**src/rtl/hero_game_ctrl.sv**
```systemverilog
// Game-flow sequencer for H.E.R.O.: part selection, lives, death/rescue handling and bomb fuse.
// Build option HERO_BONUS_LIFE_EN: each completed non-final part awards one life (saturating at 7).
module hero_game_ctrl #(
  parameter int NUM_PARTS    = 2,
  parameter int LIVES_INIT   = 3,
  parameter int DEATH_FRAMES = 60,
  parameter int DONE_FRAMES  = 90,
  parameter int BOMB_FRAMES  = 30
) (
  input  logic                 clk,
  input  logic                 rst,
  input  logic                 frame_tick,
  input  logic                 start_key,
  input  logic                 f_key,
  input  logic                 death,
  input  logic                 coll_miner,
  input  logic [9:0]           char_pos_x,
  input  logic [9:0]           char_pos_y,
  output logic [NUM_PARTS-1:0] part_sel,
  output logic                 level_enable,
  output logic [2:0]           lives,
  output logic [3:0]           b_cnt,
  output logic [9:0]           bomb_pos_x,
  output logic [9:0]           bomb_pos_y,
  output logic                 respawn,
  output logic                 game_over,
  output logic                 win,
  output logic [2:0]           state
);
  // state      | meaning
  // IDLE       | waiting for the first start press
  // PLAY       | active part rendered and playable
  // DYING      | death animation, frame timer running
  // LEVEL_DONE | miner rescued, frame timer running
  // GAME_OVER  | no lives left, start returns to IDLE
  // WIN        | last part completed, start returns to IDLE
  typedef enum logic [2:0] {
    S_IDLE       = 3'd0,
    S_PLAY       = 3'd1,
    S_DYING      = 3'd2,
    S_LEVEL_DONE = 3'd3,
    S_GAME_OVER  = 3'd4,
    S_WIN        = 3'd5
  } state_t;

  state_t     state_q, state_d;
  logic       start_q, f_q, start_edge, f_edge;
  logic [2:0] part_idx, part_idx_d, lives_d;
  logic [7:0] frm_cnt, frm_cnt_d, bomb_cnt;
  logic       respawn_d;

  assign start_edge   = start_key & ~start_q;
  assign f_edge       = f_key & ~f_q;
  assign state        = state_q;
  assign level_enable = (state_q == S_PLAY);
  assign game_over    = (state_q == S_GAME_OVER);
  assign win          = (state_q == S_WIN);
  assign part_sel     = NUM_PARTS'(1) << part_idx;

  always_ff @(posedge clk or posedge rst) begin
    if (rst) begin
      state_q  <= S_IDLE;
      part_idx <= 3'd0;
      lives    <= 3'(LIVES_INIT);
      frm_cnt  <= 8'd0;
      respawn  <= 1'b0;
      start_q  <= 1'b0;
      f_q      <= 1'b0;
    end else begin
      state_q  <= state_d;
      part_idx <= part_idx_d;
      lives    <= lives_d;
      frm_cnt  <= frm_cnt_d;
      respawn  <= respawn_d;
      start_q  <= start_key;
      f_q      <= f_key;
    end
  end

  always_comb begin
    state_d    = state_q;
    part_idx_d = part_idx;
    lives_d    = lives;
    frm_cnt_d  = frm_cnt;
    respawn_d  = 1'b0;
    case (state_q)
      S_IDLE: begin
        if (start_edge) begin
          state_d    = S_PLAY;
          lives_d    = 3'(LIVES_INIT);
          part_idx_d = 3'd0;
          respawn_d  = 1'b1;
        end
      end
      S_PLAY: begin
        // death has priority over a simultaneous rescue
        if (death) begin
          state_d   = S_DYING;
          lives_d   = (lives == 3'd0) ? 3'd0 : lives - 3'd1;
          frm_cnt_d = 8'd0;
        end else if (coll_miner) begin
          state_d   = S_LEVEL_DONE;
          frm_cnt_d = 8'd0;
        end
      end
      S_DYING: begin
        if (frame_tick) begin
          if (frm_cnt == 8'(DEATH_FRAMES - 1)) begin
            frm_cnt_d = 8'd0;
            if (lives == 3'd0) begin
              state_d = S_GAME_OVER;
            end else begin
              state_d   = S_PLAY;
              respawn_d = 1'b1;
            end
          end else begin
            frm_cnt_d = frm_cnt + 8'd1;
          end
        end
      end
      S_LEVEL_DONE: begin
        if (frame_tick) begin
          if (frm_cnt == 8'(DONE_FRAMES - 1)) begin
            frm_cnt_d = 8'd0;
            if (part_idx == 3'(NUM_PARTS - 1)) begin
              state_d = S_WIN;
            end else begin
              state_d    = S_PLAY;
              part_idx_d = part_idx + 3'd1;
              respawn_d  = 1'b1;
`ifdef HERO_BONUS_LIFE_EN
              if (lives != 3'd7) lives_d = lives + 3'd1;
`else
              lives_d = lives;
`endif
            end
          end else begin
            frm_cnt_d = frm_cnt + 8'd1;
          end
        end
      end
      S_GAME_OVER, S_WIN: begin
        if (start_edge) state_d = S_IDLE;
      end
      default: state_d = S_IDLE;
    endcase
  end

  // Bomb fuse runs only in PLAY; position stays latched after the fuse clears.
  always_ff @(posedge clk or posedge rst) begin
    if (rst) begin
      b_cnt      <= 4'd0;
      bomb_cnt   <= 8'd0;
      bomb_pos_x <= 10'd0;
      bomb_pos_y <= 10'd0;
    end else if (state_q != S_PLAY) begin
      b_cnt    <= 4'd0;
      bomb_cnt <= 8'd0;
    end else if (f_edge && (b_cnt == 4'd0)) begin
      b_cnt      <= 4'd1;
      bomb_cnt   <= 8'd0;
      bomb_pos_x <= char_pos_x;
      bomb_pos_y <= char_pos_y;
    end else if ((b_cnt != 4'd0) && frame_tick) begin
      if (bomb_cnt == 8'(BOMB_FRAMES - 1)) begin
        bomb_cnt <= 8'd0;
        b_cnt    <= (b_cnt == 4'd3) ? 4'd0 : b_cnt + 4'd1;
      end else begin
        bomb_cnt <= bomb_cnt + 8'd1;
      end
    end
  end

endmodule
```
**config.mk**
```make
export PLATFORM = ihp-sg13g2
export DESIGN_NAME = hero_game_ctrl
export DESIGN_NICKNAME = d
export VERILOG_FILES = /design/src/rtl/hero_game_ctrl.sv
export SDC_FILE = /design/constraint.sdc
export NUM_CORES = 1
export LEC_CHECK = 0
export ABC_CLOCK_PERIOD_IN_PS = 1100
export BUFFER_PORTS_ARGS = -buffer_cell sg13g2_buf_4
export CORE_AREA = 20 20 121 124
export DETAILED_ROUTE_END_ITERATION = 10
export DIE_AREA = 0 0 141 144
export HOLD_SLACK_MARGIN = 0.06
export PLACE_DENSITY = 0.85
export SYNTH_ARGS = -nofsm -noshare
export SYNTH_HDL_FRONTEND = slang
export SYNTH_SLANG_ARGS = --single-unit
```
**constraint.sdc**
```tcl
create_clock -name clk -period 1.1 [get_ports clk]
set_input_delay 0 -clock clk [delete_from_list [all_inputs] [get_ports clk]]
set_output_delay 0 -clock clk [all_outputs]
set_load 0.05 [all_outputs]
```
; After elaboration in Yosys (flattened, before gate mapping)
; Cells that the tools add are included.
[classes]
add_sub_neg = 5
n_eq_ne = 20
n_shift = 1
muxes = 43
n_bitwise = 5
n_reduce_logical = 18
[op_table]
columns = op, count
row1 = 8-bit two-way mux, 10
row2 = 3-bit two-way mux, 16
row3 = 8-bit case mux with 3 select lines, 1
row4 = 4-bit two-way mux, 5
row5 = 8-bit by 1-bit adder with 8-bit output (second input constant), 2
row6 = 2-bit inequality test (second input constant), 8
row7 = 3-bit case mux with 5 select lines, 1
row8 = 3-bit case mux with 2 select lines, 2
row9 = 3-bit nonzero test, 3
row10 = 8-bit by 5-bit == test with 1-bit output (second input constant), 1
row11 = 8-bit by 6-bit == test with 1-bit output (second input constant), 1
row12 = 8-bit by 7-bit == test with 1-bit output (second input constant), 1
row13 = 1-bit two-way mux, 7
row14 = 7-bit AND reduction, 1
row15 = 3-bit by 1-bit == test with 1-bit output (second input constant), 2
row16 = 3-bit by 2-bit == test with 1-bit output (second input constant), 2
row17 = 3-bit == test (second input constant), 2
row18 = 3-bit logical NOT, 2
row19 = 5-bit AND reduction, 1
row20 = 4-bit by 1-bit adder with 4-bit output (second input constant), 1
row21 = 4-bit by 2-bit == test with 1-bit output (second input constant), 1
row22 = 4-bit logical NOT, 1
row23 = 2-bit AND reduction, 2
row24 = 4-bit AND reduction, 1
row25 = other kinds (13), 18
[totals]
ff_bits = 52
inputBits = 27
out_inout_bits = 36
word_cells = 103

; Longest topological paths before layout
; Gate-level depths: netlist (run 1).
[depth]
ltp_word = 6
depth_mapped = 8
mapped_depth_nobuf = 6

; Worst setup path before layout (run 1)
; Ideal clock, no wire load.
[synth_path]
path_type = reg-to-reg
startpoint = register state_q[2], in the netlist state[2]
endpoint = register bomb_pos_x[0]
setup_time_ns = 0.121
t_arrival_ns = 1.175
t_required_ns = 0.979
path_slack_ns = -0.195
stages_incl_launch_ff = 8
n_path_buf = 2
period_less_slack_ns = 1.295
cell_sequence = dfrbpq_1 > buf_8 > or2_1 > or2_1 > inv_1 > nand2_2 > buf_4 > mux2_1
[synth_between]
elab_chain_cells = 3
[synth_rtl]
columns = element, line
row1 = start: declaration, 46  ; state_t state_q, state_d;
row2 = start signal: assignment, 70  ; state_q <= state_d;
row3 = 3-bit by 1-bit inequality test with 1-bit output, 156  ; end else if (state_q != S_PLAY) begin
row4 = 1-bit NOT (no line), --
row5 = 2-bit AND reduction (no line), --
row6 = end signal: assignment, 162  ; bomb_pos_x <= char_pos_x;
row7 = end: declaration, 23  ; output logic [9:0] bomb_pos_x,
; No other way between the ends.
; A chain may end at the register's enable or synchronous reset.

; Worst setup path after layout (run 1)
[layout_path]
startpoint = register bomb_cnt[1]
endpoint = register bomb_cnt[7]
[layout_between]
elab_chain_cells = 5
word_cells_on_any_way = 6
cone_classes = 1 x add/sub / 1 x eq/ne / 4 x mux
[layout_rtl]
columns = element, line
row1 = start: declaration, 49  ; logic [7:0] frm_cnt, frm_cnt_d, bomb_cnt;
row2 = start signal: assignment, 169  ; bomb_cnt <= bomb_cnt + 8'd1;
row3 = 8-bit by 1-bit adder with 8-bit output or 8-bit by 5-bit == test with 1-bit output (tied branches), "169, 165"
row4 = 8-bit two-way mux (*), 165  ; if (bomb_cnt == 8'(BOMB_FRAMES - 1)) begin
row5 = 8-bit two-way mux (*), 164  ; end else if ((b_cnt != 4'd0) && frame_tick) begin
row6 = 8-bit two-way mux (*), 159  ; end else if (f_edge && (b_cnt == 4'd0)) begin
row7 = 8-bit two-way mux (*), 156
; Mark *: on every way between the ends. The rest lies on a longest branch, timed or not. The select of a mux whose other input is x is not followed.

==> key figures, run 1 <==
GRT
  – GRT Total Usage: 7.72%
  – Largest net degree at the start of global routing: 9
  – First-pass GRT wire length: around 17000 um
  – Global route overflow: 0
  – Initial antenna violation count: 0
  – Vias in the first global route: approximately 2400

Floorplan
  – Die W: 141 um
  – Initial cell density of the core: 49.1%
  – Chip Height: 144 um
  – Core Area: between 9000 and 10000 um^2
  – # IOs: 63
  – Rows: 26
  – Die area: 20300 um^2
  – Tapcell Cnt: 0

Synth
  – Mapped Avg Cell Area: 18.0 um^2
  – Synthesis-stage register bit count: 52
  – Number of warnings issued by yosys: 1
  – Post-synthesis cell area: 4860 um^2
  – Sequential cell area fraction in the yosys report: 52.4%
  – Synthesized Nets: a little under 300
  – Post-synthesis cell type count: 29
  – Post-Syn Instances: 270
  – Post-synth top flop: dfrbpq_1

Timing
  – Final min period: between 1 and 1.5 ns
  – Max-fanout violation count: 0
  – Final Worst Setup Slack: -0.0937 ns
  – Hold_ws: 0.240 ns
  – Tcrit/Tclk final: 109%
  – Final hold vios: 0
  – Max-slew violations: 0
  – Worst slew pin tran: 0.231 ns
  – Unrepaired setup endpoints after global routing: yes
  – Max-slew headroom at the worst pin: 90.8%
  – Final setup violation count: 31
  – Final clock skew: 0.00824 ns
  – Fmax: 838 MHz

Pwr
  – Post-route total power: 7210 uW
  – Pleak: around 0.26 uW
  – Sequential fraction of design power: between 40 and 50%
  – Switching Fraction: 33.3%
  – Worst vdd ir: 18600 uV
  – Pwr dens: 1060 nW/um^2
  – NetSw: 2400 uW
  – P_int: 4810 uW
  – Clock power share: 10.7%
  – Combinational power share: 40.1%

Worst setup path
  – Setup slack, reg-to-reg: -0.09 ns
  – Path type of the worst setup path: flip-flop to flip-flop
  – R2R cell count: 6
  – Crit path capture: bomb_cnt[7]$_DFFE_PP0P_
  – Crit-path max FO: 4
  – Reg2reg start: bomb_cnt[1]$_DFFE_PP0P_
  – CP required: about 1.2 ns
  – CP Launch Type: flip-flop
  – Crit path launch: bomb_cnt[1]$_DFFE_PP0P_
  – WP data arrival: 1.28 ns
  – Worst reg2reg endpoint: bomb_cnt[7]$_DFFE_PP0P_
  – Critical Path End Type: flip-flop

Drt
  – Initial DRC Count: around 200
  – Routed WL: 12300 um
  – TritonRoute pass-1 iters: 4
  – Via/cell ratio: approximately 6.3
  – # DRC: 0
  – Vias: 2657
  – Routed len/inst: 28.9 um
  – Antenna Violating Nets Remaining: 0

Final layout
  – Ant diodes: 0
  – Final #Nets: approximately 450
  – Fraction of layout cells with a size suffix above 1: ~29%
  – Final Non-Filler Cells: 424
  – Final Cell Area: 6820 um^2
  – Multi-input logic area: around 2100 um^2
  – Register area: 2560 um^2
  – Post-layout util: 68.9%
  – Filler cells: 420
  – Area Growth Syn to Fin: 40.3%

Place
  – Dpl cells: 368
  – IO buf count: 62
  – Final GP Congestion: between 0.4 and 0.5
  – DP HPWL: roughly 8000 um
  – Placed inst area: 5980 um^2

Job
  – Max_cap viols: 0

Clock tree
  – Clock Tree Buf Depth: 2
  – TritonCTS Buffers: 9
  – Num Clock Sinks: between 50 and 60
  – CTS Root Cell: buf_4
  – Worst skew pair latency: 0.24 ns
  – CTS H-tree lvls: 3
  – Clock transition at path regs: 0.05 ns
  – CTS tree: built

Run status
  – Failing checks: setup timing
  – Status: finished, violations left

Worst hold path
  – Min-delay worst type: input port to flip-flop
[state kept, by name (all words and copies together), names as in the netlist]
name        count
frm_cnt         8
lives           3
b_cnt           4
bomb_cnt        8
bomb_pos_x     10
state           3
bomb_pos_y     10
start_q         1
part_idx        3
respawn         1
f_q             1
[per-layer routing]
layer   track usage, %  up-vias  wire, um
Metal1               -     1291         -
Metal2            22.7     1217      7030
Metal3            9.21      147      4120
Metal4           0.582        2      1100
Metal5               0        -         1
[worst max-delay path: stages, from the launching register on]
cell      delay, ns
dfrbpq_1       0.19
buf_1          0.12
nand3_1        0.14
nor3_2         0.13
nand4_1        0.17
xor2_1         0.15
nor3_1         0.15
[through the flow]
step / setup TNS, ns / setup slack [ns]
2_1_floorplan: -0.710 / -0.0449
3_3_place_gp: 0 / 0.0625
3_5_place_dp: 0 / 0.0203
4_1_cts: 0 / 0.00502
5_1_grt: -2.15 / -0.171
6_report: -0.988 / -0.0937
[power by group through the flow]
| stage | combinational (uW) | sequential, uW | clock (uW) |
|---|---|---|---|
| after floorplan | 1080 | 4120 | 0 |
| after global placement | 2510 | 3540 | 0 |
| after detailed placement | 2570 | 3560 | 0 |
| after CTS | 2660 | 3530 | 756 |
| after global routing | 3070 | 3580 | 834 |
| final | 2890 | 3550 | 773 |
[synth_stat cells (all sizes together), types with 2 or more instances]
library cell | instances | area [um^2]
nor4 | 5 | 76.2
nor2 | 16 | 116
nor2b | 11 | 99.8
nor3 | 10 | 127
and2 | 6 | 56.2
nand3 | 8 | 72.6
or4 | 2 | 29.0
a22oi | 3 | 32.5
a21o | 7 | 88.9
buf | 10 | 156
or3 | 8 | 102
nand2 | 23 | 174
nand3b | 3 | 38.1
inv | 16 | 87.1
nand4 | 7 | 76.2
dfrbpq | 52 | 2550
xor2 | 2 | 29.0
a21oi | 14 | 127
mux2 | 24 | 435
o21ai | 32 | 290
nand2b | 6 | 54.4
or2 | 4 | 36.3
[cell usage in the layout (no fill, tap or decap), types with 8 or more instances in the layout]
master	synthesis	layout
dlygate4sd3_1	0	25
buf_1	0	43
or3_1	8	8
nor2_1	16	15
a21oi_1	14	13
inv_1	16	18
nand3_1	8	8
buf_4	4	72
buf_2	3	15
o21ai_1	32	32
mux2_1	24	24
nor2b_1	11	8
nand2_1	21	21
dfrbpq_1	52	45
[area by class of cell]
type | instances | share of cell area, %
Clock inverter | 4 | 0.319
Inverter | 16 | 1.33
Clock buffer | 10 | 2.02
Timing Repair Buffer | 150 | 27.6
Multi-Input combinational cell | 192 | 31.2
Sequential cell | 52 | 37.5
[worst min-delay path by stage]
stage	cells after the start	from	end
after floorplan	0	f_key	f_q$_DFF_PP0_
after global placement	1	f_key	f_q$_DFF_PP0_
after detailed placement	1	start_key	start_q$_DFF_PP0_
after CTS	2	f_key	f_q$_DFF_PP0_
after global routing	2	f_key	f_q$_DFF_PP0_
final	2	f_key	f_q$_DFF_PP0_
[repair_timing]
| action | in CTS | in global routing |
|---|---|---|
| setup buffers | 1 | 16 |
| gates resized for setup | 2 | 26 |
| pin swaps | 0 | 13 |
| endpoints found under the setup margin | 4 | 43 |
| gates cloned | 0 | 0 |
| hold buffers | 25 | 0 |
| endpoints found under the hold margin | 29 | 0 |
[cell families after synthesis]
logic type / synth area share (%)
buffers and inverters: 5.00
DFF: 52.4
AOI/OAI and AO/OA: 11.1
and+or+nand+nor: 22.0
muxes: 8.95
xor gates and xnor gates: 0.597
No activity file was read; power rests on OpenSTA's default activity.
==> run 2: changes to the inputs <==
- BUFFER_PORTS_ARGS: -buffer_cell sg13g2_buf_4 -> default
- CORE_AREA: 20 20 121 124 -> 20 20 116 119
- DIE_AREA: 0 0 141 144 -> 0 0 136 139
- DONT_BUFFER_PORTS: default -> 1
- PLACE_DENSITY: 0.85 -> 0.83
- RECOVER_POWER: default -> 50
==> run 2 against run 1 <==
  * Sequential power up 17%
  * The flow still finishes with violations (setup timing)
  * Design area decreased by 12%
  * Combinational power shrank 41%
  * Register-to-register slack is essentially flat
  * Clock skew is 0.0028 ns higher
  * Wire length shrank 7.4%
  * Via count is 3.8% lower
  * Count of clock-buffer cells in the layout rose by 1
  * Sequential share of layout area up 5.1 points
  * Worst setup slack got worse by 0.0018 ns
==> key figures, run 2 (synthesized netlist as in run 1, its figures left out) <==
Final layout
  – Final #Nets: 402 (-10%)
  – Filler cells: 395 (-6.0%)
  – Most frequent cells in the layout: buf_1, dfrbpq_1, o21ai_1
  – Post-layout util: 66.7% (-2.2 points)
  – Area Growth Syn to Fin: 23.7%
  – Top Registers: bomb_pos_x (10), bomb_pos_y (10)
  – Ant diodes: 0 (unchanged)
  – Commonest non-fill, non-tap cell in the layout: buf_1
  – Fraction of layout cells with a size suffix above 1: 15.8% (-13 points)
  – Multi-input logic area: 2130 um^2 (-0.26%)
  – Register area: 2570 um^2 (+0.21%)

Worst hold path
  – Hold Crit Start: frame_tick
  – Min-delay worst type: input port to flip-flop

Drt
  – Initial DRC Count: 190 (-3.6%)
  – DR WL Metal4: 721 um (-34%)
  – Routed len/inst: 29.9 um (+3.6%)
  – TritonRoute pass-1 iters: 4 (unchanged)
  – Antenna Violating Nets Remaining: 0 (unchanged)
  – Routed Metal3 length: 4130 um (+0.17%)
  – # DRC: 0 (unchanged)
  – Length of routed wiring on Metal2: 6470 um (-8.0%)
  – Vias: 2555 (-3.8%)
  – Via/cell ratio: 6.74 (+7.6%)
  – Routed WL: 11300 um (-7.4%)

Clock tree
  – Num Clock Sinks: 52 (unchanged)
  – CTS tree: built
  – CTS H-tree lvls: 3 (unchanged)
  – CTS Root Cell: buf_4
  – Clock Tree Buf Depth: 2 (unchanged)
  – TritonCTS Buffers: 9 (unchanged)
  – Worst skew pair latency: 0.24 ns (about the same)
  – Clock transition at path regs: 0.05 ns (about the same)

Timing
  – Final hold vios: 0 (unchanged)
  – Final setup violation count: 11 (-65%)
  – Max-slew violations: 0 (unchanged)
  – Final Worst Setup Slack: -0.0955 ns (-0.00179 ns)
  – Unrepaired setup endpoints after global routing: yes
  – Max-slew headroom at the worst pin: 86.4% (-4.4 points)
  – Max-fanout violation count: 0 (unchanged)
  – Tcrit/Tclk final: 109% (+0.16 points)
  – Fmax: 836 MHz (-0.15%)
  – Final min period: 1.20 ns (+0.00179 ns)
  – Final clock skew: 0.0110 ns (+0.00280 ns)
  – Worst slew pin tran: 0.340 ns (+0.109 ns)

Floorplan
  – Core Area: 9030 um^2 (-8.9%)
  – # IOs: 63 (unchanged)
  – Tapcell Cnt: 0 (unchanged)
  – Chip Height: 139 um (-3.5%)
  – Initial cell density of the core: 53.9% (+4.8 points)
  – Rows: 25 (-3.8%)
  – Die area: 18900 um^2 (-6.9%)
  – Die W: 136 um (-3.5%)

Run status
  – Status: finished, violations left
  – Failing checks: setup timing

Job
  – Max_cap viols: 0 (unchanged)

Place
  – Setup Slack @ Placement: -0.0423 ns (-0.0626 ns)
  – IO buf count: 0 (-100%)
  – Final GP Congestion: 0.496 (+5.5%)
  – DP HPWL: 7200 um (-10%)

Worst setup path
  – Crit path launch: bomb_cnt[0]$_DFFE_PP0P_
  – CP required: 1.21 ns (+0.03 ns)
  – Critical Path End Type: flip-flop
  – Reg2reg start: bomb_cnt[0]$_DFFE_PP0P_
  – Path type of the worst setup path: flip-flop to flip-flop
  – WP data arrival: 1.30 ns (+0.02 ns)
  – CP Launch Type: flip-flop
  – Crit-path max FO: 6 (+2)

Pwr
  – Pleak: 0.236 uW (-7.5%)
  – Worst vdd ir: 9270 uV (-50%)
  – Pwr dens: 1100 nW/um^2 (+4.2%)
  – Post-route total power: 6620 uW (-8.1%)

GRT
  – GRT Total Usage: 7.72% (about the same)
  – Initial antenna violation count: 0 (unchanged)
  – Largest net degree at the start of global routing: 9 (unchanged)
  – First-pass GRT wire length: 16200 um (-6.6%)
  – Global route overflow: 0 (unchanged)
  – Vias in the first global route: 2365 (-2.6%)
run 2: changes by cell type in the layout (fill, tap and decap cells not counted), moves of 3 or more:
cell	previous run	this run
buf_1	43	63
buf_4	72	11
dfrbpq_1	45	42
dfrbpq_2	7	10
nor2b_1	8	11
nor2b_2	3	0
run 2: what timing repair did:
item | in CTS | in global routing
endpoints found under the setup margin | 15 | 44
gates resized for setup | 6 | 23
hold buffers | 25 | 0
hold endpoints to repair | 34 | 0
setup buffers | 7 | 12
pin swaps | 7 | 16
run 2: area by class of cell:
| class | count | share of cell area, % |
|---|---|---|
| clock buffer | 11 | 2.41 |
| clock inverter | 4 | 0.362 |
| inverter | 16 | 1.48 |
| multi-input combinational | 192 | 35.3 |
| sequential | 52 | 42.6 |
| timing repair buffer | 104 | 17.8 |
run 2: power by group:
part	switching, uW	internal, uW
Clock	435	334
Combinational	939	761
Sequential	877	3280
run 2: worst max-delay path, stage by stage (launching register included):
cell	delay, ns
dfrbpq_2	0.24
nand4_1	0.22
nor4_2	0.25
nor3_2	0.12
nor3_1	0.13
a21o_1	0.10
run 2: metrics by stage:
stage	setup TNS [ns]	instances	instance area (um^2)	hold WS, ns
after floorplan	-0.710	270	4880	0.0322
after detailed placement	-0.0811	320	5210	0.0330
after global routing	-1.36	379	6020	0.108
after CTS	-0.00550	367	5870	0.0859
after global placement	-0.0184	320	5210	0.0330
final	-0.672	379	6020	0.100
run 2: worst paths after layout:
kind	end	slack, ns	depth (start not counted)
setup / recovery	b_cnt[0]$_DFFE_PP0P_	-0.1	5
hold / removal	frm_cnt[4]$_DFFE_PP0P_	0.10	5
setup reg to reg	b_cnt[0]$_DFFE_PP0P_	-0.1	5
hold reg to reg	frm_cnt[7]$_DFFE_PP0P_	0.32	2
max in group asynchronous	b_cnt[1]$_DFFE_PP0P_	0.16	4
min in group asynchronous	part_idx[0]$_DFFE_PP0P_	0.39	2
run 2: layer usage:
metal	GRT usage [%]	part of all wire (%)
Metal2	21.6	57
Metal5	0	0.23
Metal3	10.2	36
Metal4	0.413	6.4
